Note: the PDK is modified. The flow below ran on ASAP7 with modified .lib files, in which the cells' delays, pin capacitances and power were randomly rescaled. The results are therefore not those of the original ASAP7. The other PDK files (.lef, .gds, wire RC) are unchanged.

**src/rtl/scc_pkg.sv**
```systemverilog
// rtl/scc_pkg.sv - shared constants and types for the SCC register file
package scc_pkg;

  // Hardwired zero register index
  localparam int REG_ZERO = 7;

  // Bit positions of the condition flags inside the 4-bit NZCV field
  localparam int CPSR_N = 3;
  localparam int CPSR_Z = 2;
  localparam int CPSR_C = 1;
  localparam int CPSR_V = 0;

  // Default PC increment per sequential step
  localparam int PC_STEP_DEF = 4;

  // {N,Z,C,V}
  typedef logic [3:0] flags_t;

endpackage

```
**src/rtl/reg_scoreboard.sv**
```systemverilog
// rtl/reg_scoreboard.sv - pending-write bits with busy lookup for three read ports
module reg_scoreboard
  import scc_pkg::*;
#(
  parameter int ADDR_W   = 3,
  parameter int ZERO_REG = REG_ZERO,
  parameter int BYPASS   = 1
) (
  input  logic              clk,
  input  logic              rst_n,
  input  logic              issue_valid,
  input  logic [ADDR_W-1:0] issue_addr,
  input  logic              write_enable,
  input  logic [ADDR_W-1:0] write_addr,
  input  logic [ADDR_W-1:0] addr1,
  input  logic [ADDR_W-1:0] addr2,
  input  logic [ADDR_W-1:0] addr3,
  output logic              busy1,
  output logic              busy2,
  output logic              busy3
);

  localparam int NUM_REGS = 2 ** ADDR_W;

  logic [NUM_REGS-1:0] pending;
  logic                wr_fwd;

  // Clear on writeback, then set on issue so a same-edge new producer wins
  always_ff @(posedge clk or negedge rst_n) begin
    if (!rst_n) begin
      pending <= '0;
    end else begin
      if (write_enable) begin
        pending[write_addr] <= 1'b0;
      end
      if (issue_valid && (issue_addr != ADDR_W'(ZERO_REG))) begin
        pending[issue_addr] <= 1'b1;
      end
    end
  end

  // A writeback landing this cycle already satisfies the consumer when forwarded
  assign wr_fwd = write_enable & (BYPASS != 0);

  assign busy1 = pending[addr1] & ~(wr_fwd & (write_addr == addr1));
  assign busy2 = pending[addr2] & ~(wr_fwd & (write_addr == addr2));
  assign busy3 = pending[addr3] & ~(wr_fwd & (write_addr == addr3));

endmodule

```
**src/rtl/reg_file_sys.sv**
```systemverilog
// rtl/reg_file_sys.sv - user register file with bypass, scoreboard, PC and CPSR
module reg_file_sys
  import scc_pkg::*;
#(
  parameter int                 DATA_W   = 32,
  parameter int                 ADDR_W   = 3,
  parameter int                 ZERO_REG = REG_ZERO,
  parameter logic [DATA_W-1:0]  PC_RESET = '0,
  parameter int                 PC_STEP  = PC_STEP_DEF,
  parameter int                 BYPASS   = 1
) (
  input  logic              clk,
  input  logic              rst_n,
  input  logic [ADDR_W-1:0] read_addr1,
  input  logic [ADDR_W-1:0] read_addr2,
  input  logic [ADDR_W-1:0] br_addr,
  output logic [DATA_W-1:0] value1,
  output logic [DATA_W-1:0] value2,
  output logic [DATA_W-1:0] br_value,
  output logic              busy1,
  output logic              busy2,
  output logic              br_busy,
  input  logic [ADDR_W-1:0] write_addr,
  input  logic [DATA_W-1:0] write_value,
  input  logic              write_enable,
  input  logic              issue_valid,
  input  logic [ADDR_W-1:0] issue_addr,
  input  logic              pc_inc,
  input  logic              pc_load,
  input  logic [DATA_W-1:0] pc_load_value,
  output logic [DATA_W-1:0] pc,
  input  logic              flags_we,
  input  logic [3:0]        flags_in,
  output logic [DATA_W-1:0] cpsr
);

  localparam int NUM_REGS = 2 ** ADDR_W;

  logic [DATA_W-1:0] regs [NUM_REGS];
  logic [DATA_W-1:0] pc_q;
  flags_t            flags_q;

  // Zero register reads 0; a matching writeback is forwarded when bypass is built in
  function automatic logic [DATA_W-1:0] read_port(input logic [ADDR_W-1:0] a,
                                                   input logic [DATA_W-1:0] stored);
    if (a == ADDR_W'(ZERO_REG)) begin
      return '0;
    end else if ((BYPASS != 0) && write_enable && (write_addr == a)) begin
      return write_value;
    end else begin
      return stored;
    end
  endfunction

  assign value1   = read_port(read_addr1, regs[read_addr1]);
  assign value2   = read_port(read_addr2, regs[read_addr2]);
  assign br_value = read_port(br_addr,    regs[br_addr]);

  // User register storage; writes aimed at the zero register are dropped
  always_ff @(posedge clk or negedge rst_n) begin
    if (!rst_n) begin
      for (int i = 0; i < NUM_REGS; i++) begin
        regs[i] <= '0;
      end
    end else if (write_enable && (write_addr != ADDR_W'(ZERO_REG))) begin
      regs[write_addr] <= write_value;
    end
  end

  // Branch target load takes priority over sequential increment; add wraps
  always_ff @(posedge clk or negedge rst_n) begin
    if (!rst_n) begin
      pc_q <= PC_RESET;
    end else if (pc_load) begin
      pc_q <= pc_load_value;
    end else if (pc_inc) begin
      pc_q <= pc_q + DATA_W'(PC_STEP);
    end
  end

  // Condition flags latch only on an explicit update strobe
  always_ff @(posedge clk or negedge rst_n) begin
    if (!rst_n) begin
      flags_q <= '0;
    end else if (flags_we) begin
      flags_q <= flags_in;
    end
  end

  assign pc   = pc_q;
  assign cpsr = {flags_q[CPSR_N], flags_q[CPSR_Z], flags_q[CPSR_C], flags_q[CPSR_V],
                 {(DATA_W-4){1'b0}}};

  reg_scoreboard #(
    .ADDR_W   (ADDR_W),
    .ZERO_REG (ZERO_REG),
    .BYPASS   (BYPASS)
  ) u_scoreboard (
    .clk          (clk),
    .rst_n        (rst_n),
    .issue_valid  (issue_valid),
    .issue_addr   (issue_addr),
    .write_enable (write_enable),
    .write_addr   (write_addr),
    .addr1        (read_addr1),
    .addr2        (read_addr2),
    .addr3        (br_addr),
    .busy1        (busy1),
    .busy2        (busy2),
    .busy3        (br_busy)
  );

endmodule

```
**config.mk**
```make
export PLATFORM = asap7
export DESIGN_NAME = reg_file_sys
export DESIGN_NICKNAME = d
export VERILOG_FILES = /design/src/rtl/scc_pkg.sv /design/src/rtl/reg_scoreboard.sv /design/src/rtl/reg_file_sys.sv
export SDC_FILE = /design/constraint.sdc
export NUM_CORES = 1
export LEC_CHECK = 0
export BUFFER_PORTS_ARGS = -buffer_cell BUFx4_ASAP7_75t_R
export CAP_MARGIN = 30
export CORE_UTILIZATION = 45
export CORNER = WC
export CTS_BUF_LIST = BUFx8_ASAP7_75t_R
export CTS_CLUSTER_SIZE = 20
export DETAILED_ROUTE_END_ITERATION = 10
export PLACE_DENSITY = 0.69
export RECOVER_POWER = 100
export SYNTH_ARGS = -nofsm -noshare
export SYNTH_HDL_FRONTEND = slang
export SYNTH_SLANG_ARGS = --single-unit
export WC_NLDM_LIB_FILES = /design/modified/asap7sc7p5t_AO_RVT_SS_nldm_211120.lib /design/modified/asap7sc7p5t_INVBUF_RVT_SS_nldm_220122.lib /design/modified/asap7sc7p5t_OA_RVT_SS_nldm_211120.lib /design/modified/asap7sc7p5t_SIMPLE_RVT_SS_nldm_211120.lib /design/modified/asap7sc7p5t_SEQ_RVT_SS_nldm_220123.lib
```
**constraint.sdc**
```tcl
# times in ps, capacitances in fF
create_clock -name clk -period 1810 [get_ports clk]
set_clock_uncertainty 10 [all_clocks]
set_input_delay 362 -clock clk [delete_from_list [all_inputs] [get_ports clk]]
set_output_delay 362 -clock clk [all_outputs]
set_load 3 [all_outputs]
```
**asap7_excerpts/config.mk**
```make
# Excerpt of asap7/config.mk
# A value set with ?= is a default, which the design's own settings replace.
export DONT_USE_CELLS          = *x1p*_ASAP7* *xp*_ASAP7*
export DONT_USE_CELLS          += SDF* ICG*
export IO_PLACER_H             ?= M4
export IO_PLACER_V             ?= M5
export PLACE_DENSITY ?= 0.60
export MIN_ROUTING_LAYER       ?= M2
export MIN_CLK_ROUTING_LAYER   ?= M4
export MAX_ROUTING_LAYER       ?= M7
```
**asap7_excerpts/tech.lef**
```lef
# Excerpt of asap7/lef/asap7_tech_1x_201209.lef
LAYER M1
  TYPE ROUTING ;
  DIRECTION VERTICAL ;
  PITCH 0.036 ;
  WIDTH 0.018 ;
END M1
LAYER M2
  TYPE ROUTING ;
  DIRECTION HORIZONTAL ;
  WIDTH 0.018 ;
  PITCH 0.045 0.036 ;
END M2
LAYER M3
  TYPE ROUTING ;
  DIRECTION VERTICAL ;
  PITCH 0.036 ;
  WIDTH 0.018 ;
END M3
LAYER M4
  TYPE ROUTING ;
  DIRECTION HORIZONTAL ;
  PITCH 0.048 ;
  WIDTH 0.024 ;
END M4
LAYER M5
  TYPE ROUTING ;
  DIRECTION VERTICAL ;
  PITCH 0.048 ;
  WIDTH 0.024 ;
END M5
LAYER M6
  TYPE ROUTING ;
  DIRECTION HORIZONTAL ;
  PITCH 0.064 ;
  WIDTH 0.032 ;
END M6
LAYER M7
  TYPE ROUTING ;
  DIRECTION VERTICAL ;
  PITCH 0.064 ;
  WIDTH 0.032 ;
  TYPE ROUTING ;
  DIRECTION VERTICAL ;
END M7
# Excerpt of asap7/lef/asap7sc7p5t_28_R_1x_220121a.lef
SITE asap7sc7p5t
  CLASS CORE ;
  SIZE 0.054 BY 0.270 ;
END asap7sc7p5t
```
**asap7_excerpts/setRC.tcl**
```tcl
# Excerpt of asap7/setRC.tcl
# Resistance in kohm and capacitance in fF, per um of wire. Final timing uses extracted values instead.
set_layer_rc -layer M2 -resistance 4.62311E-02 -capacitance 1.84542E-01
set_layer_rc -layer M3 -resistance 3.63251E-02 -capacitance 1.53955E-01
set_layer_rc -layer M4 -resistance 2.03083E-02 -capacitance 1.89434E-01
set_layer_rc -layer M5 -resistance 1.93005E-02 -capacitance 1.71593E-01
set_layer_rc -layer M6 -resistance 1.18619E-02 -capacitance 1.76146E-01
set_layer_rc -layer M7 -resistance 1.25311E-02 -capacitance 1.47030E-01
set_wire_rc -signal -resistance 3.23151E-02 -capacitance 1.73323E-01
set_wire_rc -clock -resistance 5.13971E-02 -capacitance 1.44549E-01
```
**asap7_excerpts/modified/cells.lib**
```liberty
/* modified .lib: these are not the original PDK's values */
/* An excerpt, not the whole library; the values are the modified ones that the flow read. It holds,
   for a selection of cell families, the type with the most instances after synthesis of run 1. It
   also covers part of the worst setup path after synthesis of run 1. Delay tables are given for
   some arcs of that path, cut to the rows and columns near its slews and loads. Where several
   tables fit an arc's edges, the slowest sets its delay; tables that set no delay on this path are
   left out. Further tables are examples, with their first few index points only. All files have the
   units and conditions of the first. Everything else is left out. */
/* /design/modified/asap7sc7p5t_AO_RVT_SS_nldm_211120.lib (modified) */
library (asap7sc7p5t_AO_RVT_SS_nldm_211120) {
  delay_model : table_lookup;
  capacitive_load_unit (1,ff);
  leakage_power_unit : "1pW";
  time_unit : "1ps";
  voltage_unit : "1V";
  nom_voltage : 0.63;
  lu_table_template (delay_template_7x7_x1) {
    variable_1 : input_net_transition;
    variable_2 : total_output_net_capacitance;
  }
  power_lut_template (power_template_7x7_x1) {
    variable_1 : input_transition_time;
    variable_2 : total_output_net_capacitance;
  }
  cell (AO21x1_ASAP7_75t_R) {
    area : 0.08748;
    leakage_power () {
      value : 1563.66;
    }
    pin (Y) {
      direction : output;
      function : "(A1 * A2) + (B)";
      max_capacitance : 46.08;
      timing () {
        related_pin : "B";
        timing_sense : positive_unate;
        timing_type : combinational;
        when : "(!A1 * A2)";
        cell_fall (delay_template_7x7_x1) {
          index_1 ("10, 20, 40");
          index_2 ("2.88, 5.76, 11.52");
          values ( \
            "42.8562, 56.6239, 83.2956", \
            "45.0942, 58.8634, 85.5464", \
            "49.5919, 63.3746, 90.0587" \
          );
        }
      }
      internal_power () {
        related_pin : "B";
        when : "(!A1 * !A2)";
        rise_power (power_template_7x7_x1) {
          index_1 ("5, 10");
          index_2 ("0.72, 1.44");
          values ( \
            "0.0602742, 0.0622515", \
            "0.0585283, 0.060582" \
          );
        }
      }
    }
    pin (A1) {
      direction : input;
      capacitance : 0.612262;
    }
    pin (A2) {
      direction : input;
      capacitance : 0.62862;
    }
    pin (B) {
      direction : input;
      capacitance : 0.629678;
    }
  }
}
/* /design/modified/asap7sc7p5t_INVBUF_RVT_SS_nldm_220122.lib (modified) */
library (asap7sc7p5t_INVBUF_RVT_SS_nldm_211120) {
  lu_table_template (delay_template_7x7_x1) {
    variable_1 : input_net_transition;
    variable_2 : total_output_net_capacitance;
  }
  cell (BUFx2_ASAP7_75t_R) {
    area : 0.0729;
    leakage_power () {
      value : 1678.45;
    }
    pin (Y) {
      direction : output;
      function : "A";
      max_capacitance : 92.16;
    }
    pin (A) {
      direction : input;
      capacitance : 0.572345;
    }
  }
  cell (BUFx3_ASAP7_75t_R) {
    area : 0.08748;
    pin (Y) {
      direction : output;
      function : "A";
      max_capacitance : 92.16;
      timing () {
        related_pin : "A";
        timing_sense : positive_unate;
        timing_type : combinational;
        cell_rise (delay_template_7x7_x1) {
          index_1 ("40, 80");
          index_2 ("5.76, 11.52");
          values ( \
            "60.6777, 77.994", \
            "74.4239, 91.8725" \
          );
        }
      }
    }
    pin (A) {
      direction : input;
      capacitance : 0.664109;
    }
  }
  cell (INVx1_ASAP7_75t_R) {
    area : 0.04374;
    leakage_power () {
      value : 926.377;
    }
    pin (Y) {
      direction : output;
      function : "!A";
      max_capacitance : 46.08;
      timing () {
        related_pin : "A";
        timing_sense : negative_unate;
        timing_type : combinational;
        cell_rise (delay_template_7x7_x1) {
          index_1 ("5, 10, 20");
          index_2 ("0.72, 1.44");
          values ( \
            "14.8047, 21.7887", \
            "17.4412, 24.4734", \
            "22.6629, 29.8429" \
          );
        }
      }
    }
    pin (A) {
      direction : input;
      capacitance : 0.486163;
    }
  }
}
/* /design/modified/asap7sc7p5t_OA_RVT_SS_nldm_211120.lib (modified) */
library (asap7sc7p5t_OA_RVT_SS_nldm_211120) {
  lu_table_template (delay_template_7x7_x1) {
    variable_1 : input_net_transition;
    variable_2 : total_output_net_capacitance;
  }
  cell (OA211x2_ASAP7_75t_R) {
    area : 0.11664;
    leakage_power () {
      value : 2558.98;
    }
    pin (Y) {
      direction : output;
      function : "(A1 * B * C) + (A2 * B * C)";
      max_capacitance : 92.16;
      timing () {
        related_pin : "A2";
        timing_sense : positive_unate;
        timing_type : combinational;
        cell_fall (delay_template_7x7_x1) {
          index_1 ("10, 20, 40");
          index_2 ("1.44, 2.88");
          values ( \
            "65.0085, 72.9589", \
            "68.1886, 76.1202", \
            "75.7246, 83.6555" \
          );
        }
      }
    }
    pin (A1) {
      direction : input;
      capacitance : 0.425367;
    }
    pin (A2) {
      direction : input;
      capacitance : 0.452519;
    }
    pin (B) {
      direction : input;
      capacitance : 0.343045;
    }
    pin (C) {
      direction : input;
      capacitance : 0.352647;
    }
  }
  cell (OAI22x1_ASAP7_75t_R) {
    area : 0.1458;
    pin (Y) {
      direction : output;
      function : "(!A1 * !A2) + (!B1 * !B2)";
      max_capacitance : 46.08;
      timing () {
        related_pin : "A2";
        timing_sense : negative_unate;
        timing_type : combinational;
        when : "(!A1 * B1 * !B2)";
        cell_fall (delay_template_7x7_x1) {
          index_1 ("40, 80, 160");
          index_2 ("0.72, 1.44");
          values ( \
            "29.1819, 34.7637", \
            "38.3163, 46.0132", \
            "50.4004, 60.7048" \
          );
        }
      }
    }
    pin (A1) {
      direction : input;
      capacitance : 0.927191;
    }
    pin (A2) {
      direction : input;
      capacitance : 1.0573;
    }
    pin (B1) {
      direction : input;
      capacitance : 0.846164;
    }
    pin (B2) {
      direction : input;
      capacitance : 0.976162;
    }
  }
}
/* /design/modified/asap7sc7p5t_SIMPLE_RVT_SS_nldm_211120.lib (modified) */
library (asap7sc7p5t_SIMPLE_RVT_SS_nldm_211120) {
  lu_table_template (delay_template_7x7_x1) {
    variable_1 : input_net_transition;
    variable_2 : total_output_net_capacitance;
  }
  power_lut_template (power_template_7x7_x1) {
    variable_1 : input_transition_time;
    variable_2 : total_output_net_capacitance;
  }
  cell (AND2x2_ASAP7_75t_R) {
    area : 0.08748;
    leakage_power () {
      value : 1535.75;
    }
    pin (Y) {
      direction : output;
      function : "(A * B)";
      max_capacitance : 92.16;
      timing () {
        related_pin : "A";
        timing_sense : positive_unate;
        timing_type : combinational;
        cell_rise (delay_template_7x7_x1) {
          index_1 ("5, 10");
          index_2 ("1.44, 2.88, 5.76");
          values ( \
            "25.4984, 30.6112, 39.6162", \
            "26.7834, 31.8936, 40.9049" \
          );
        }
      }
    }
    pin (A) {
      direction : input;
      capacitance : 0.420646;
    }
    pin (B) {
      direction : input;
      capacitance : 0.460965;
    }
  }
  cell (NAND2x1_ASAP7_75t_R) {
    area : 0.08748;
    leakage_power () {
      value : 785.323;
    }
    pin (Y) {
      direction : output;
      function : "(!A) + (!B)";
      max_capacitance : 46.08;
      timing () {
        related_pin : "B";
        timing_sense : negative_unate;
        timing_type : combinational;
        cell_rise (delay_template_7x7_x1) {
          index_1 ("40, 80, 160");
          index_2 ("1.44, 2.88, 5.76");
          values ( \
            "28.5061, 38.0458, 56.0935", \
            "38.1328, 51.0467, 70.6008", \
            "51.4834, 69.3873, 96.2086" \
          );
        }
      }
    }
    pin (A) {
      direction : input;
      capacitance : 0.943397;
    }
    pin (B) {
      direction : input;
      capacitance : 0.942933;
    }
  }
  cell (NOR2x1_ASAP7_75t_R) {
    area : 0.08748;
    leakage_power () {
      value : 1771.81;
    }
    pin (Y) {
      direction : output;
      function : "(!A * !B)";
      max_capacitance : 46.08;
      timing () {
        related_pin : "A";
        timing_sense : negative_unate;
        timing_type : combinational;
        cell_rise (delay_template_7x7_x1) {
          index_1 ("5, 10");
          index_2 ("0.72, 1.44, 2.88");
          values ( \
            "17.2914, 23.0576, 34.4639", \
            "19.3152, 25.1241, 36.5774" \
          );
        }
      }
      internal_power () {
        related_pin : "B";
        rise_power (power_template_7x7_x1) {
          index_1 ("5, 10");
          index_2 ("0.72, 1.44");
          values ( \
            "0.164738, 0.167135", \
            "0.160321, 0.163197" \
          );
        }
      }
    }
    pin (A) {
      direction : input;
      capacitance : 1.13765;
    }
    pin (B) {
      direction : input;
      capacitance : 1.15634;
    }
  }
  cell (OR3x1_ASAP7_75t_R) {
    area : 0.08748;
    leakage_power () {
      value : 865.253;
    }
    pin (Y) {
      direction : output;
      function : "(A) + (B) + (C)";
      max_capacitance : 46.08;
      timing () {
        related_pin : "A";
        timing_sense : positive_unate;
        timing_type : combinational;
        cell_rise (delay_template_7x7_x1) {
          index_1 ("5, 10, 20");
          index_2 ("0.72, 1.44");
          values ( \
            "20.7909, 26.0579", \
            "22.6757, 27.9687", \
            "26.4345, 31.6994" \
          );
        }
      }
    }
    pin (A) {
      direction : input;
      capacitance : 0.505245;
    }
    pin (B) {
      direction : input;
      capacitance : 0.470031;
    }
    pin (C) {
      direction : input;
      capacitance : 0.47051;
    }
  }
  cell (TIEHIx1_ASAP7_75t_R) {
    area : 0.04374;
    leakage_power () {
      value : 1.01567;
    }
    pin (H) {
      direction : output;
      function : "1";
    }
  }
  cell (XNOR2x2_ASAP7_75t_R) {
    area : 0.16038;
    leakage_power () {
      value : 2459.97;
    }
    pin (Y) {
      direction : output;
      function : "(A * B) + (!A * !B)";
      max_capacitance : 92.16;
      timing () {
        related_pin : "A";
        timing_sense : positive_unate;
        timing_type : combinational;
        when : "B";
        cell_rise (delay_template_7x7_x1) {
          index_1 ("5, 10, 20");
          index_2 ("1.44, 2.88, 5.76");
          values ( \
            "28.3588, 33.5924, 42.6352", \
            "29.5357, 34.7712, 43.8148", \
            "31.8553, 37.0812, 46.1277" \
          );
        }
      }
    }
    pin (A) {
      direction : input;
      capacitance : 0.75784;
    }
    pin (B) {
      direction : input;
      capacitance : 0.721384;
    }
  }
}
/* /design/modified/asap7sc7p5t_SEQ_RVT_SS_nldm_220123.lib (modified) */
library (asap7sc7p5t_SEQ_RVT_SS_nldm_220123) {
  lu_table_template (delay_template_7x7) {
    variable_1 : input_net_transition;
    variable_2 : total_output_net_capacitance;
  }
  power_lut_template (passive_power_template_7x1) {
    variable_1 : input_transition_time;
  }
  cell (DFFASRHQNx1_ASAP7_75t_R) {
    area : 0.37908;
    leakage_power () {
      value : 4885.36;
    }
    pin (QN) {
      direction : output;
      function : "IQN";
      max_capacitance : 46.08;
      timing () {
        related_pin : "CLK";
        timing_sense : non_unate;
        timing_type : rising_edge;
        cell_rise (delay_template_7x7) {
          index_1 ("5, 10, 20");
          index_2 ("0.72, 1.44, 2.88");
          values ( \
            "86.7228, 96.0732, 111.578", \
            "88.8411, 98.2084, 113.709", \
            "93.1171, 102.493, 117.996" \
          );
        }
      }
    }
    pin (CLK) {
      direction : input;
      capacitance : 0.360205;
      internal_power () {
        when : "(!D * !RESETN * !SETN * !QN)";
        rise_power (passive_power_template_7x1) {
          index_1 ("5, 10");
          values ( \
            "0.220759, 0.219124" \
          );
        }
      }
    }
    pin (D) {
      direction : input;
      capacitance : 0.438083;
    }
    pin (RESETN) {
      direction : input;
      capacitance : 0.584341;
    }
    pin (SETN) {
      direction : input;
      capacitance : 0.85192;
    }
    ff (IQN,IQNN) {
      clear : "!SETN";
      clocked_on : "CLK";
      next_state : "!D";
      preset : "!RESETN";
    }
  }
}
```
(results with the modified .lib)
## After elaboration in Yosys (flattened, before gate mapping)

Cells that the tools add are included.

| cells by class | value |
|---|---|
| add/subtract/negate cells | 1 |
| order comparisons | 12 |
| equal/unequal tests | 8 |
| muxes and demuxes | 32 |
| bitwise gates (word level) | 16 |
| reductions and logical operators | 9 |

Operators with widths:

| kind | number |
|---|---|
| 2-to-1 mux 32 bit | 15 |
| binary-select mux 32 bit (select 3 bit) | 3 |
| bitwise mux 256 bit | 1 |
| demux 32 bit (select 3 bit) | 1 |
| adder 32 x 3 -> 32 bit, second input constant | 1 |
| < comparator 3 x 4 -> 1 bit, second input constant | 5 |
| >= comparator 4 bit, second input constant | 4 |
| 2-to-1 mux 8 bit | 2 |
| inverter 3 -> 4 bit | 4 |
| binary-select mux 1 bit (select 3 bit) | 3 |
| equality test 3 bit | 3 |
| equality test 3 bit, second input constant | 3 |
| AND 8 bit | 1 |
| logical AND 1 bit | 8 |
| inverter 8 bit | 1 |
| OR 8 bit | 1 |
| AND 1 bit | 6 |
| demux 1 bit (select 3 bit) | 2 |
| >= comparator 3 x 1 -> 1 bit, second input constant | 2 |
| inequality test 3 bit, second input constant | 2 |
| 2-to-1 mux 1 bit | 5 |
| < comparator 4 x 1 -> 1 bit, second input constant | 1 |
| inverter 1 bit | 3 |
| nonzero test 2 bit | 1 |

| word-level totals | value |
|---|---|
| register bits after elaboration | 300 |
| output and inout port bits | 163 |
| logic and storage cells | 89 |

## Longest topological paths before layout

Gate-level depths: netlist of run 1.

| logic depth | value |
|---|---|
| word-level depth | 9 |
| mapped depth | 8 |

## By module

Synthesis of run 1 repeated with hierarchy kept, for this count alone.

| unflattened totals | value |
|---|---|
| cells, all modules | 2,369 |
| area total of the unflattened synthesis | 296.513 sq um |

Modules (own cells, without submodules):

| module | instances | cells each | area each (sq um) | seq. area each (sq um) |
|---|---|---|---|---|
| reg_file_sys | 1 | 2,260 | 284.135 | 98.561 |
| reg_scoreboard | 1 | 109 | 12.378 | 3.033 |

## Worst setup path before layout of run 1

OpenSTA, ideal clock, no wires.

| path | value |
|---|---|
| path kind | input -> output |
| from | input port read_addr1[1] |
| to | output port value1[10] |
| arrival time | 782.9 ps |
| required time | 1,438.0 ps |
| slack | 655.1 ps |
| stages on the path | 7 |
| buffers on the path | 3 |
| cell sequence | BUFx3 -> BUFx2 -> NAND2x1 -> BUFx3 -> OAI22x1 -> OA211x2 -> AO21x1 |

| on the way | value |
|---|---|
| word-level cells in the longest chain between the ends | 6 |

RTL lines:

| what | line | text |
|---|---|---|
| start, declared | reg_file_sys.sv:14 | `input logic [ADDR_W-1:0] read_addr1,` |
| inverter 3 -> 4 bit (implied by the code) | reg_file_sys.sv:55 | `assign value1 = read_port(read_addr1, regs[read_addr1]);` |
| binary-select mux 32 bit (select 3 bit) | reg_file_sys.sv:55 |  |
| 2-to-1 mux 32 bit (implied by the code) (2 in a row) | reg_file_sys.sv:55 |  |
| 2-to-1 mux 32 bit | reg_file_sys.sv:48 | `end else if ((BYPASS != 0) && write_enable && (write_addr == a)) begin` |
| 2-to-1 mux 32 bit (*) | reg_file_sys.sv:46 | `if (a == ADDR_W'(ZERO_REG)) begin` |
| end, declared | reg_file_sys.sv:17 | `output logic [DATA_W-1:0] value1,` |

Every way passes the cells marked *; elsewhere a longest branch is shown, timed or not. The select of a mux whose other input is x is not followed.

## Worst setup path in the final report of run 1

| path | value |
|---|---|
| from | input port read_addr2[2] |
| to | output port value2[28] |

| on the way | value |
|---|---|
| word-level cells in the longest chain between the ends | 6 |

RTL lines:

| what | line | text |
|---|---|---|
| start, declared | reg_file_sys.sv:15 | `input logic [ADDR_W-1:0] read_addr2,` |
| inverter 3 -> 4 bit (implied by the code) | reg_file_sys.sv:56 | `assign value2 = read_port(read_addr2, regs[read_addr2]);` |
| binary-select mux 32 bit (select 3 bit) | reg_file_sys.sv:56 |  |
| 2-to-1 mux 32 bit (implied by the code) (2 in a row) | reg_file_sys.sv:56 |  |
| 2-to-1 mux 32 bit | reg_file_sys.sv:48 |  |
| 2-to-1 mux 32 bit (*) | reg_file_sys.sv:46 |  |
| end, declared | reg_file_sys.sv:18 | `output logic [DATA_W-1:0] value2,` |

Marks and branches as above.

## Cells and area after synthesis of run 1, for the excerpt's cell types

Cells by type:

| cell type | number | area (sq um) |
|---|---|---|
| AO21x1 | 482 | 42.165 |
| DFFASRHQNx1 | 268 | 101.593 |
| BUFx2 | 253 | 18.444 |
| NOR2x1 | 241 | 21.083 |
| NAND2x1 | 147 | 12.860 |
| AND2x2 | 145 | 12.685 |
| INVx1 | 132 | 5.774 |
| OA211x2 | 112 | 13.064 |
| OR3x1 | 52 | 4.549 |
| OAI22x1 | 32 | 4.666 |
| BUFx3 | 15 | 1.312 |
| XNOR2x2 | 13 | 2.085 |
| TIEHIx1 | 1 | 0.044 |
| types not in the excerpt (22) | 385 | 47.283 |
| total | 2,278 | 287.605 |

## Cell delays on the worst setup path before layout of run 1

OpenSTA, ideal clock, no wires.

| launch | value |
|---|---|
| path kind | input -> output |
| input arrival | 362.0 ps |

Arcs:

| cell type | pins | edges | slew at the input (ps) | fanout | output load (fF) | arc delay (ps) |
|---|---|---|---|---|---|---|
| BUFx3 | A->Y | fall->fall | 0.0 | 9 | 5.42 | 43.3 |
| BUFx2 | A->Y | fall->fall | 34.7 | 10 | 9.40 | 81.9 |
| NAND2x1 | B->Y | fall->rise | 72.8 | 5 | 4.11 | 56.9 |
| BUFx3 | A->Y | rise->rise | 72.6 | 10 | 10.57 | 86.4 |
| OAI22x1 | A2->Y | rise->fall | 77.6 | 1 | 0.45 | 35.0 |
| OA211x2 | A2->Y | fall->fall | 37.6 | 1 | 0.63 | 70.4 |
| AO21x1 | B->Y | fall->fall | 26.5 | 1 | 3.00 | 47.1 |

| end of the path | value |
|---|---|
| arrival time | 782.9 ps |
| required time | 1,438.0 ps |
| slack | 655.1 ps |

(results with the modified .lib)
==> run_results.csv, run 1 <==
group,metric,value,unit
floorplanning,die_area,744,um^2
route,routed_wl,8790,um
finish,fillCellCount,3401,
cts,cts.sinks,268,
place,placedCellCount,2807,
sta,rsz0062_at_grt,"false",
sta,finalMaxSlewViolations,733,
route,first_iter_violations,574,
sta,worst_slew_pin_slew,910,ps
logic_synthesis,ys_ff_latch,268,
floorplanning,coreArea,633,um^2
finish,ff_latch_area,102,um^2
global_route,grt_pass1_vias,21500,
setup_path,start_kind,"input port",
cts,cts_tree,"built",
logic_synthesis,ys_warn_count,1,
run,cap_viol_max_count,0,
place,port_buffers,224,
sta,finalHoldViolations,0,
setup_path,crit_fanout,38,
route,post_drt_wl_per_cell,3.07,um
floorplanning,fp.dieW,27.3,um
sta,max_freq,0.613,GHz
logic_synthesis,yosysUniqueCellTypes,35,
cts,cts_max_path_buffers,3,
finish,area_growth,11.9,%
finish,nets,2696,
sta,setup_viol,0,
global_route,grt_util_all_layers,13.8,%
route,vias_per_cell,8.47,
logic_synthesis,synth_cells,2278,
route,drtAntennaViolNets,0,
floorplanning,die_y,27.3,um
logic_synthesis,synth.cell_area,288,um^2
cts,numCtsBuffers,30,
cts,hold_buffers,0,
min_path,hold_class,"flop to flop",
route,drcViolationCount,0,
cts,cts_setup_buffers,0,
status,violations,"slew limit",
place,dp_hpwl,5430,um
finish,final_layout_size_suffix_gt1_share,27.2,%
place,post_dp_cell_area,315,um^2
cts,cts.htree.levels,1,
finish,antenna_cells,0,
cts,clkLatencyLatePin,186,ps
floorplanning,row_count,93,
sta,fin_crit_sh,90.1,%
place,gp_congestion,0.587,
global_route,grt_pass1_wl,12800,um
power_and_ir_drop,p_leak,2.94,uW
finish,stdcell_area,322,um^2
logic_synthesis,ys_seq_area_share,35.3,%
finish,stdcell_count,2861,
finish,multi_input_area,160,um^2
global_route,grt_max_degree,106,
power_and_ir_drop,power_density,1450,nW/um^2
sta,finalCriticalPeriod,1631,ps
route,via_count,24200,
cts,path_clk_slew,30,ps
setup_path,crit_required,1438,ps
cts,cts_root_buffer,"BUFx8",
setup_path,endpoint_kind,"output port",
setup_path,arrival,1259,ps
status,status,"finished, violations left",
power_and_ir_drop,irDropWorstVdd,502,uV
floorplanning,io_pins,253,
route,drt_first_pass_iters,4,
floorplanning,initial_core_util,45.4,%
sta,final.setup.tns,0,ps
setup_path,worst-setup-path-type,"input port to output port",
cts,ctsResizeCount,0,
sta,slew_headroom,-184,%
logic_synthesis,avgSynthCellArea,0.126,um^2
global_route,grt-ovfl-total,0,
through the flow:
| stage | hold WS [ps] | util (%) | setup slack, ps | total power [uW] |
|---|---|---|---|---|
| final | 95.5 | 50.8 | 179 | 467 |
| after global routing | 100 | 50.8 | 173 | 482 |
| after CTS | 97.6 | 50.9 | 352 | 465 |
| after detailed placement | 96.4 | 49.7 | 352 | 370 |
| after global placement | 94.2 | 49.7 | 348 | 368 |
| after floorplan | 89.5 | - | 655 | 327 |
final cells by class:
class | instances | area share, %
sequential | 268 | 31.6
inverter | 132 | 1.83
multi-input combinational | 1606 | 49.8
clock inverter | 14 | 0.249
clock buffer | 40 | 2.18
tap | 233 | 2.11
tie | 296 | 4.02
timing repair buffer | 272 | 8.26
logic make-up (layout without fill, tap and decap cells):
group | after synthesis | in the layout | share of synthesized area, %
AO/OA/AOI/OAI | 912 | 912 | 33.8
XOR/XNOR | 16 | 16 | 0.892
buffers and inverters | 402 | 458 | 8.98
flip-flops | 268 | 268 | 35.3
other | 2 | 296 | 0.0304
AND/OR/NAND/NOR | 678 | 678 | 20.9
layout by cell type, fill, tap and decap left out, drive strengths merged, types with 9 or more instances in the layout:
cell type	count
NOR2	241
TIELO	28
DFFASRHQN	268
AO222	32
OR3	53
OA21	68
TIEHI	268
AO22	160
OR5	11
NAND2	147
OR4	20
OAI21	9
AO21	482
XNOR2	13
BUF	312
AND2	145
INV	146
OAI22	32
OA211	112
AND3	47
report_power, final:
| part | total, uW | leakage [uW] | switching [uW] | internal (uW) |
|---|---|---|---|---|
| clock network | 96.7 | 0.130 | 47.0 | 49.5 |
| logic | 182 | 2.04 | 88.6 | 91.1 |
| registers | 189 | 0.767 | 32.9 | 155 |
cell usage after synthesis, drive strengths merged:
| master | instances | area [um^2] |
|---|---|---|
| AO21 | 482 | 42.2 |
| BUF | 270 | 20.0 |
| DFFASRHQN | 268 | 102 |
| NOR2 | 241 | 21.1 |
| AO22 | 160 | 21.0 |
| NAND2 | 147 | 12.9 |
| AND2 | 145 | 12.7 |
| INV | 132 | 5.77 |
| OA211 | 112 | 13.1 |
| OA21 | 68 | 6.94 |
| OR3 | 53 | 4.65 |
| AND3 | 47 | 4.11 |
| AO222 | 32 | 5.60 |
| OAI22 | 32 | 4.67 |
| OR4 | 20 | 2.07 |
| XNOR2 | 13 | 2.08 |
| OR5 | 11 | 1.31 |
| OAI21 | 9 | 1.05 |
| AND4 | 6 | 0.612 |
| AO32 | 6 | 0.700 |
| OR2 | 6 | 0.525 |
| AOI211 | 5 | 0.875 |
| AO31 | 3 | 0.700 |
| XOR2 | 3 | 0.481 |
| NOR3 | 2 | 0.321 |
| AOI21 | 1 | 0.117 |
| AOI221 | 1 | 0.204 |
| OA221 | 1 | 0.233 |
| TIEHI | 1 | 0.0437 |
| TIELO | 1 | 0.0437 |
registers in the layout, summed over array words and instances (netlist names):
signal                count
pc                       32
regs                    224
flags_q                   4
u_scoreboard.pending      8
layer usage:
metal | routed length [um] | global-route usage (%) | vias up | part of all wire [%]
M7 | 4 | 0.0830 | - | 0.046
M6 | 6 | 0 | 2 | 0.068
M5 | 239 | 2.40 | 6 | 2.7
M4 | 1310 | 4.09 | 297 | 15
M3 | 4310 | 28.5 | 2249 | 49
M2 | 2910 | 32.3 | 13300 | 33
M1 | - | - | 8333 | -
critical path: stages:
cell	delay, ps
BUFx2	184
NOR2x1	219
BUFx2	167
AO22x1	68
AO222x2	57
OA21x2	54
NOR2x1	37
BUFx4	89
path summary, 6_finish.rpt:
path | start | endpoint | slack, ps | cells past startpoint
max in group asynchronous | rst_n | regs[57]$_DFFE_PN0P_ | 789 | 2
hold reg to reg | u_scoreboard.pending[7]$_DFF_PN0_ | u_scoreboard.pending[7]$_DFF_PN0_ | 95 | 1
min in group asynchronous | rst_n | regs[114]$_DFFE_PN0P_ | 394 | 1
setup / recovery | read_addr2[2] | value2[28] | 179 | 8
hold / removal | u_scoreboard.pending[7]$_DFF_PN0_ | u_scoreboard.pending[7]$_DFF_PN0_ | 95 | 1
setup reg to reg | pc[4]$_DFFE_PN0P_ | pc[31]$_DFFE_PN0P_ | 1227 | 5
(Power assumes the default switching activity.)
==> run 2: changes to the inputs <==
--- a/config.mk
+++ b/config.mk
@@ -7,12 +7,14 @@
 export LEC_CHECK = 0
 export BUFFER_PORTS_ARGS = -buffer_cell BUFx4_ASAP7_75t_R
 export CAP_MARGIN = 30
-export CORE_UTILIZATION = 45
+export CELL_PAD_IN_SITES_DETAIL_PLACEMENT = 2
+export CELL_PAD_IN_SITES_GLOBAL_PLACEMENT = 2
+export CORE_UTILIZATION = 43
 export CORNER = WC
 export CTS_BUF_LIST = BUFx8_ASAP7_75t_R
 export CTS_CLUSTER_SIZE = 20
 export DETAILED_ROUTE_END_ITERATION = 10
-export PLACE_DENSITY = 0.69
+export PLACE_DENSITY = 0.93
 export RECOVER_POWER = 100
 export SYNTH_ARGS = -nofsm -noshare
 export SYNTH_HDL_FRONTEND = slang
(results with the modified .lib)
==> run_results.csv, run 2 (same netlist as run 1, synthesis figures left out) <==
group,metric,value,unit
run,cap_viol_max_count,0,
cts,cts_tree,"built",
finish,post-route-util,48.7,%
setup_path,crit_fanout,66,
cts,cts.htree.levels,2,
setup_path,r2r_end,"pc[31]$_DFFE_PN0P_",
setup_path,r2r_slack,1211,ps
finish,largest_reg_flops,224,
floorplanning,io_pins,253,
power_and_ir_drop,power_density,1470,nW/um^2
min_path,whs_path_depth,1,
sta,final.setup.tns,0,ps
finish,final_layout_size_suffix_gt1_share,27.1,%
route,drcViolationCount,0,
cts,numCtsBuffers,34,
cts,cts_root_buffer,"BUFx8",
setup_path,r2r_cells,5,
setup_path,worst-setup-path-type,"input port to output port",
floorplanning,die_area,776,um^2
place,gp_congestion,0.584,
finish,mostFrequentLayoutCells,"482 x AO21x1, 268 x DFFASRHQNx1, 268 x TIEHIx1, 241 x NOR2x1, 216 x BUFx4",
finish,regMostFlops,"regs",
route,first_iter_violations,649,
power_and_ir_drop,irDropWorstVdd,456,uV
cts,path_clk_slew,30,ps
floorplanning,initial_core_util,43.4,%
route,drt_first_pass_iters,5,
global_route,grt_max_degree,111,
place,dp_hpwl,6180,um
sta,worst_slew_pin_slew,980,ps
setup_path,start_kind,"input port",
route,via_count,24800,
cts,ctsResizeCount,0,
cts,cts_max_path_buffers,3,
sta,finalHoldViolations,0,
min_path,min_delay_worst_endpoint,"u_scoreboard.pending[7]$_DFF_PN0_",
route,drtAntennaViolNets,0,
status,violations,"slew limit",
sta,rsz0062_at_grt,"false",
global_route,grt_pass1_wl,14200,um
sta,slew_headroom,-206,%
cts,cts.sinks,268,
route,routed_wl,9760,um
place,port_buffers,224,
setup_path,r2r_start,"pc[2]$_DFFE_PN0P_",
power_and_ir_drop,p_leak,2.95,uW
floorplanning,coreArea,662,um^2
cts,hold_buffers,0,
global_route,grt_pass1_vias,23300,
sta,setup_viol,0,
setup_path,arrival,1267,ps
sta,max_freq,0.610,GHz
finish,fillCellCount,4502,
finish,area_growth,12.1,%
floorplanning,row_count,95,
cts,cts_setup_buffers,0,
sta,finalCriticalPeriod,1639,ps
route,vias_per_cell,8.66,
sta,finalMaxSlewViolations,751,
cts,clkLatencyLatePin,176,ps
setup_path,endpoint_kind,"output port",
status,status,"finished, violations left",
global_route,grt-ovfl-total,0,
floorplanning,fp.dieW,27.9,um
route,post_drt_wl_per_cell,3.40,um
global_route,grt_util_all_layers,14.8,%
min_path,hold_class,"flop to flop",
sta,fin_crit_sh,90.5,%
floorplanning,die_y,27.9,um
min_path,min_from,"u_scoreboard.pending[7]$_DFF_PN0_",
finish,nets,2700,
finish,final_common_cell,"AO21x1",
setup_path,crit_required,1438,ps
finish,antenna_cells,0,
==> run 2: layout make-up <==
cell class / instances / area, um^2 / share of cell area, %
multi-input cells: 1606 / 160 / 49.7
flip-flops and latches: 268 / 102 / 31.5
repair buffers: 272 / 26.8 / 8.30
tie cells: 296 / 12.9 / 4.02
clock buffers: 40 / 7.00 / 2.17
well taps: 238 / 6.94 / 2.15
inverters: 132 / 5.89 / 1.83
clock inverters: 18 / 1.05 / 0.326
==> run 2: per-layer routing <==
layer	vias to the layer above	wire length, um	global-route usage, %
M6	0	0	0
M1	8341	-	-
M7	-	0	0
M4	242	1470	4.40
M5	0	234	2.30
M3	2185	4790	30.9
M2	14100	3270	34.6
==> run 2: how the worst max path moves through the flow <==
stage	from	to	slack, ps	depth (start not counted)
detailed placement	read_addr1[0]	value1[28]	369	8
floorplan	read_addr1[1]	value1[10]	655	7
CTS	read_addr1[0]	value1[28]	362	8
global placement	read_addr1[0]	value1[28]	371	8
finish	read_addr1[0]	value1[20]	171	8
global route	read_addr1[0]	value1[20]	169	8
==> run 2: stage by stage <==
step	area, um^2	setup slack (ps)	hold slack, ps	instances	total power (uW)
2_1_floorplan	300	655	89.5	2572	327
6_report	322	171	99.1	2870	474
5_1_grt	322	169	104	2870	489
3_5_place_dp	315	369	97.5	2812	374
4_1_cts	323	362	98.6	2870	471
3_3_place_gp	315	371	97.5	2812	369
==> run 2: critical path, cell delays in order <==
cell     delay [ps]
BUFx4           115
INVx3            47
BUFx2           243
OA211x2         225
OR3x1            57
OA211x2          78
AO21x1           37
BUFx4            62
==> run 2: power by group <==
part	leakage (uW)	internal, uW	total [uW]	switching, uW
Clock	0.134	49.8	98.8	48.9
Sequential	0.767	155	190	34.4
Combinational	2.05	91.6	185	91.3
Total	2.95	297	474	175
==> run 3: changes to the inputs <==
--- a/config.mk
+++ b/config.mk
@@ -14,8 +14,8 @@
 export CTS_BUF_LIST = BUFx8_ASAP7_75t_R
 export CTS_CLUSTER_SIZE = 20
 export DETAILED_ROUTE_END_ITERATION = 10
+export GPL_TIMING_DRIVEN = 0
 export PLACE_DENSITY = 0.93
-export RECOVER_POWER = 100
 export SYNTH_ARGS = -nofsm -noshare
 export SYNTH_HDL_FRONTEND = slang
 export SYNTH_SLANG_ARGS = --single-unit
(results with the modified .lib)
==> run_results.csv, run 3 (same netlist as run 1, synthesis figures left out) <==
group,metric,value,unit
place,gp_congestion,0.661,
cts,cts_setup_buffers,0,
finish,mostFrequentLayoutCells,"482 x AO21x1, 268 x DFFASRHQNx1, 268 x TIEHIx1, 253 x BUFx2, 241 x NOR2x1",
power_and_ir_drop,p_leak,3.19,uW
global_route,grt-ovfl-total,0,
setup_path,endpoint_kind,"output port",
finish,stdcell_count,3057,
global_route,grt_util_all_layers,17.9,%
cts,cts.sinks,268,
finish,ff_latch_area,102,um^2
finish,regMostFlops,"regs",
cts,path_clk_slew,29,ps
cts,cts_tree,"built",
sta,setup_viol,0,
floorplanning,initial_core_util,43.4,%
finish,fillCellCount,4672,
cts,hold_buffers,0,
route,vias_per_cell,8.84,
cts,cts_max_path_buffers,3,
global_route,grt_use_m3,37.0,%
place,placedCellCount,2998,
cts,cts_root_buffer,"BUFx8",
sta,finalCriticalPeriod,1398,ps
sta,post-route-worst-setup-slack,412,ps
place,pre_cts_ws,430,ps
setup_path,crit_fanout,10,
route,drcViolationCount,0,
floorplanning,coreArea,662,um^2
floorplanning,fp.dieW,27.9,um
floorplanning,die_y,27.9,um
global_route,grt_pass1_wl,16400,um
sta,finalMaxSlewViolations,0,
route,drtAntennaViolNets,0,
setup_path,cp_cell_sequence,"BUFx4 > BUFx2 > XNOR2x2 > AND4x1 > BUFx2 > BUFx2 > AO21x1 > OA21x2 > NOR2x1 > BUFx4",
min_path,hold_class,"flop to flop",
sta,finalHoldViolations,0,
setup_path,slowest_stage,"BUFx2",
power_and_ir_drop,power_density,1450,nW/um^2
finish,final_common_cell,"AO21x1",
global_route,grt_pass1_vias,24600,
sta,max_freq,0.715,GHz
route,via_count,27000,
sta,fin_crit_sh,77.2,%
run,cap_viol_max_count,0,
finish,post-route-util,50.8,%
place,dp_hpwl,8460,um
floorplanning,row_count,95,
min_path,min_from,"u_scoreboard.pending[7]$_DFF_PN0_",
route,routed_wl,11900,um
finish,multi_input_area,160,um^2
sta,slew_headroom,38.7,%
global_route,use_m2,38.4,%
sta,worst_slew_pin_slew,196,ps
cts,ctsResizeCount,0,
sta,rsz0062_at_grt,"false",
finish,nets,2886,
floorplanning,io_pins,253,
finish,final_layout_size_suffix_gt1_share,31.7,%
setup_path,start_kind,"input port",
setup_path,startpoint,"write_addr[1]",
route,post_drt_wl_per_cell,3.89,um
setup_path,r2r_start,"pc[9]$_DFFE_PN0P_",
finish,largest_reg_flops,224,
setup_path,arrival,1026,ps
status,status,"completed",
global_route,grt_max_degree,81,
setup_path,cpPeakStageDelay,138,ps
cts,cts.htree.levels,2,
setup_path,crit_required,1438,ps
cts,numCtsBuffers,34,
setup_path,worst-setup-path-type,"input port to output port",
global_route,grtUsagem4,6.99,%
place,port_buffers,185,
power_and_ir_drop,irDropWorstVdd,503,uV
setup_path,cpMostUsedCell,"BUFx2",
finish,area_growth,16.9,%
cts,clkLatencyLatePin,177,ps
global_route,grt-busiest-layer,"M2",
route,first_iter_violations,727,
sta,final.setup.tns,0,ps
floorplanning,die_area,776,um^2
finish,antenna_cells,0,
route,drt_first_pass_iters,4,
-- run 3: area by class of cell --
type	count	area share [%]
Tap cell	238	2.06
Tie cell	296	3.85
Timing Repair Buffer	188	6.05
Clock buffer	44	2.29
Sequential cell	268	30.2
Inverter	132	1.72
Multi-Input combinational cell	1606	47.6
Clock inverter	15	0.238
Buffer	270	5.96
-- run 3: layer usage --
metal,up-vias,share of wire [%],routed length [um]
M1,8714,-,-
M2,15100,30,3610
M3,2722,48,5730
M4,489,17,1960
M5,14,4.6,547
M6,6,0.12,14
M7,-,0.16,19
-- run 3: per-stage QoR --
stage | instance area (um^2) | hold slack (ps) | total power [uW]
6_report | 336 | 98.3 | 487
5_1_grt | 336 | 103 | 500
4_1_cts | 336 | 96.6 | 483
3_5_place_dp | 328 | 95.5 | 381
3_3_place_gp | 326 | 94.6 | 376
2_1_floorplan | 300 | 89.5 | 327
-- run 3: path summary, 6_finish.rpt --
| check | end | slack, ps | cells after the start |
|---|---|---|---|
| worst min-delay path | u_scoreboard.pending[7]$_DFF_PN0_ | 98 | 1 |
| max in group asynchronous | pc[0]$_DFFE_PN0P_ | 1342 | 3 |
| worst max-delay path | value2[29] | 412 | 10 |
| min in group asynchronous | regs[113]$_DFFE_PN0P_ | 165 | 1 |
| worst min register to register | u_scoreboard.pending[7]$_DFF_PN0_ | 98 | 1 |
| worst max register to register | pc[31]$_DFFE_PN0P_ | 1181 | 7 |
-- run 3: power breakdown --
part | internal, uW | switching [uW] | total, uW
Combinational | 92.6 | 97.4 | 192
Sequential | 155 | 35.1 | 191
Clock | 54.2 | 49.6 | 104
-- run 3: critical path, delay by kind of cell --
| kind | cells | cell delay, ps |
|---|---|---|
| compound gates | 2 | 95 |
| buf+inv | 5 | 439 |
| simple gates | 2 | 77 |
| xor+xnor | 1 | 46 |
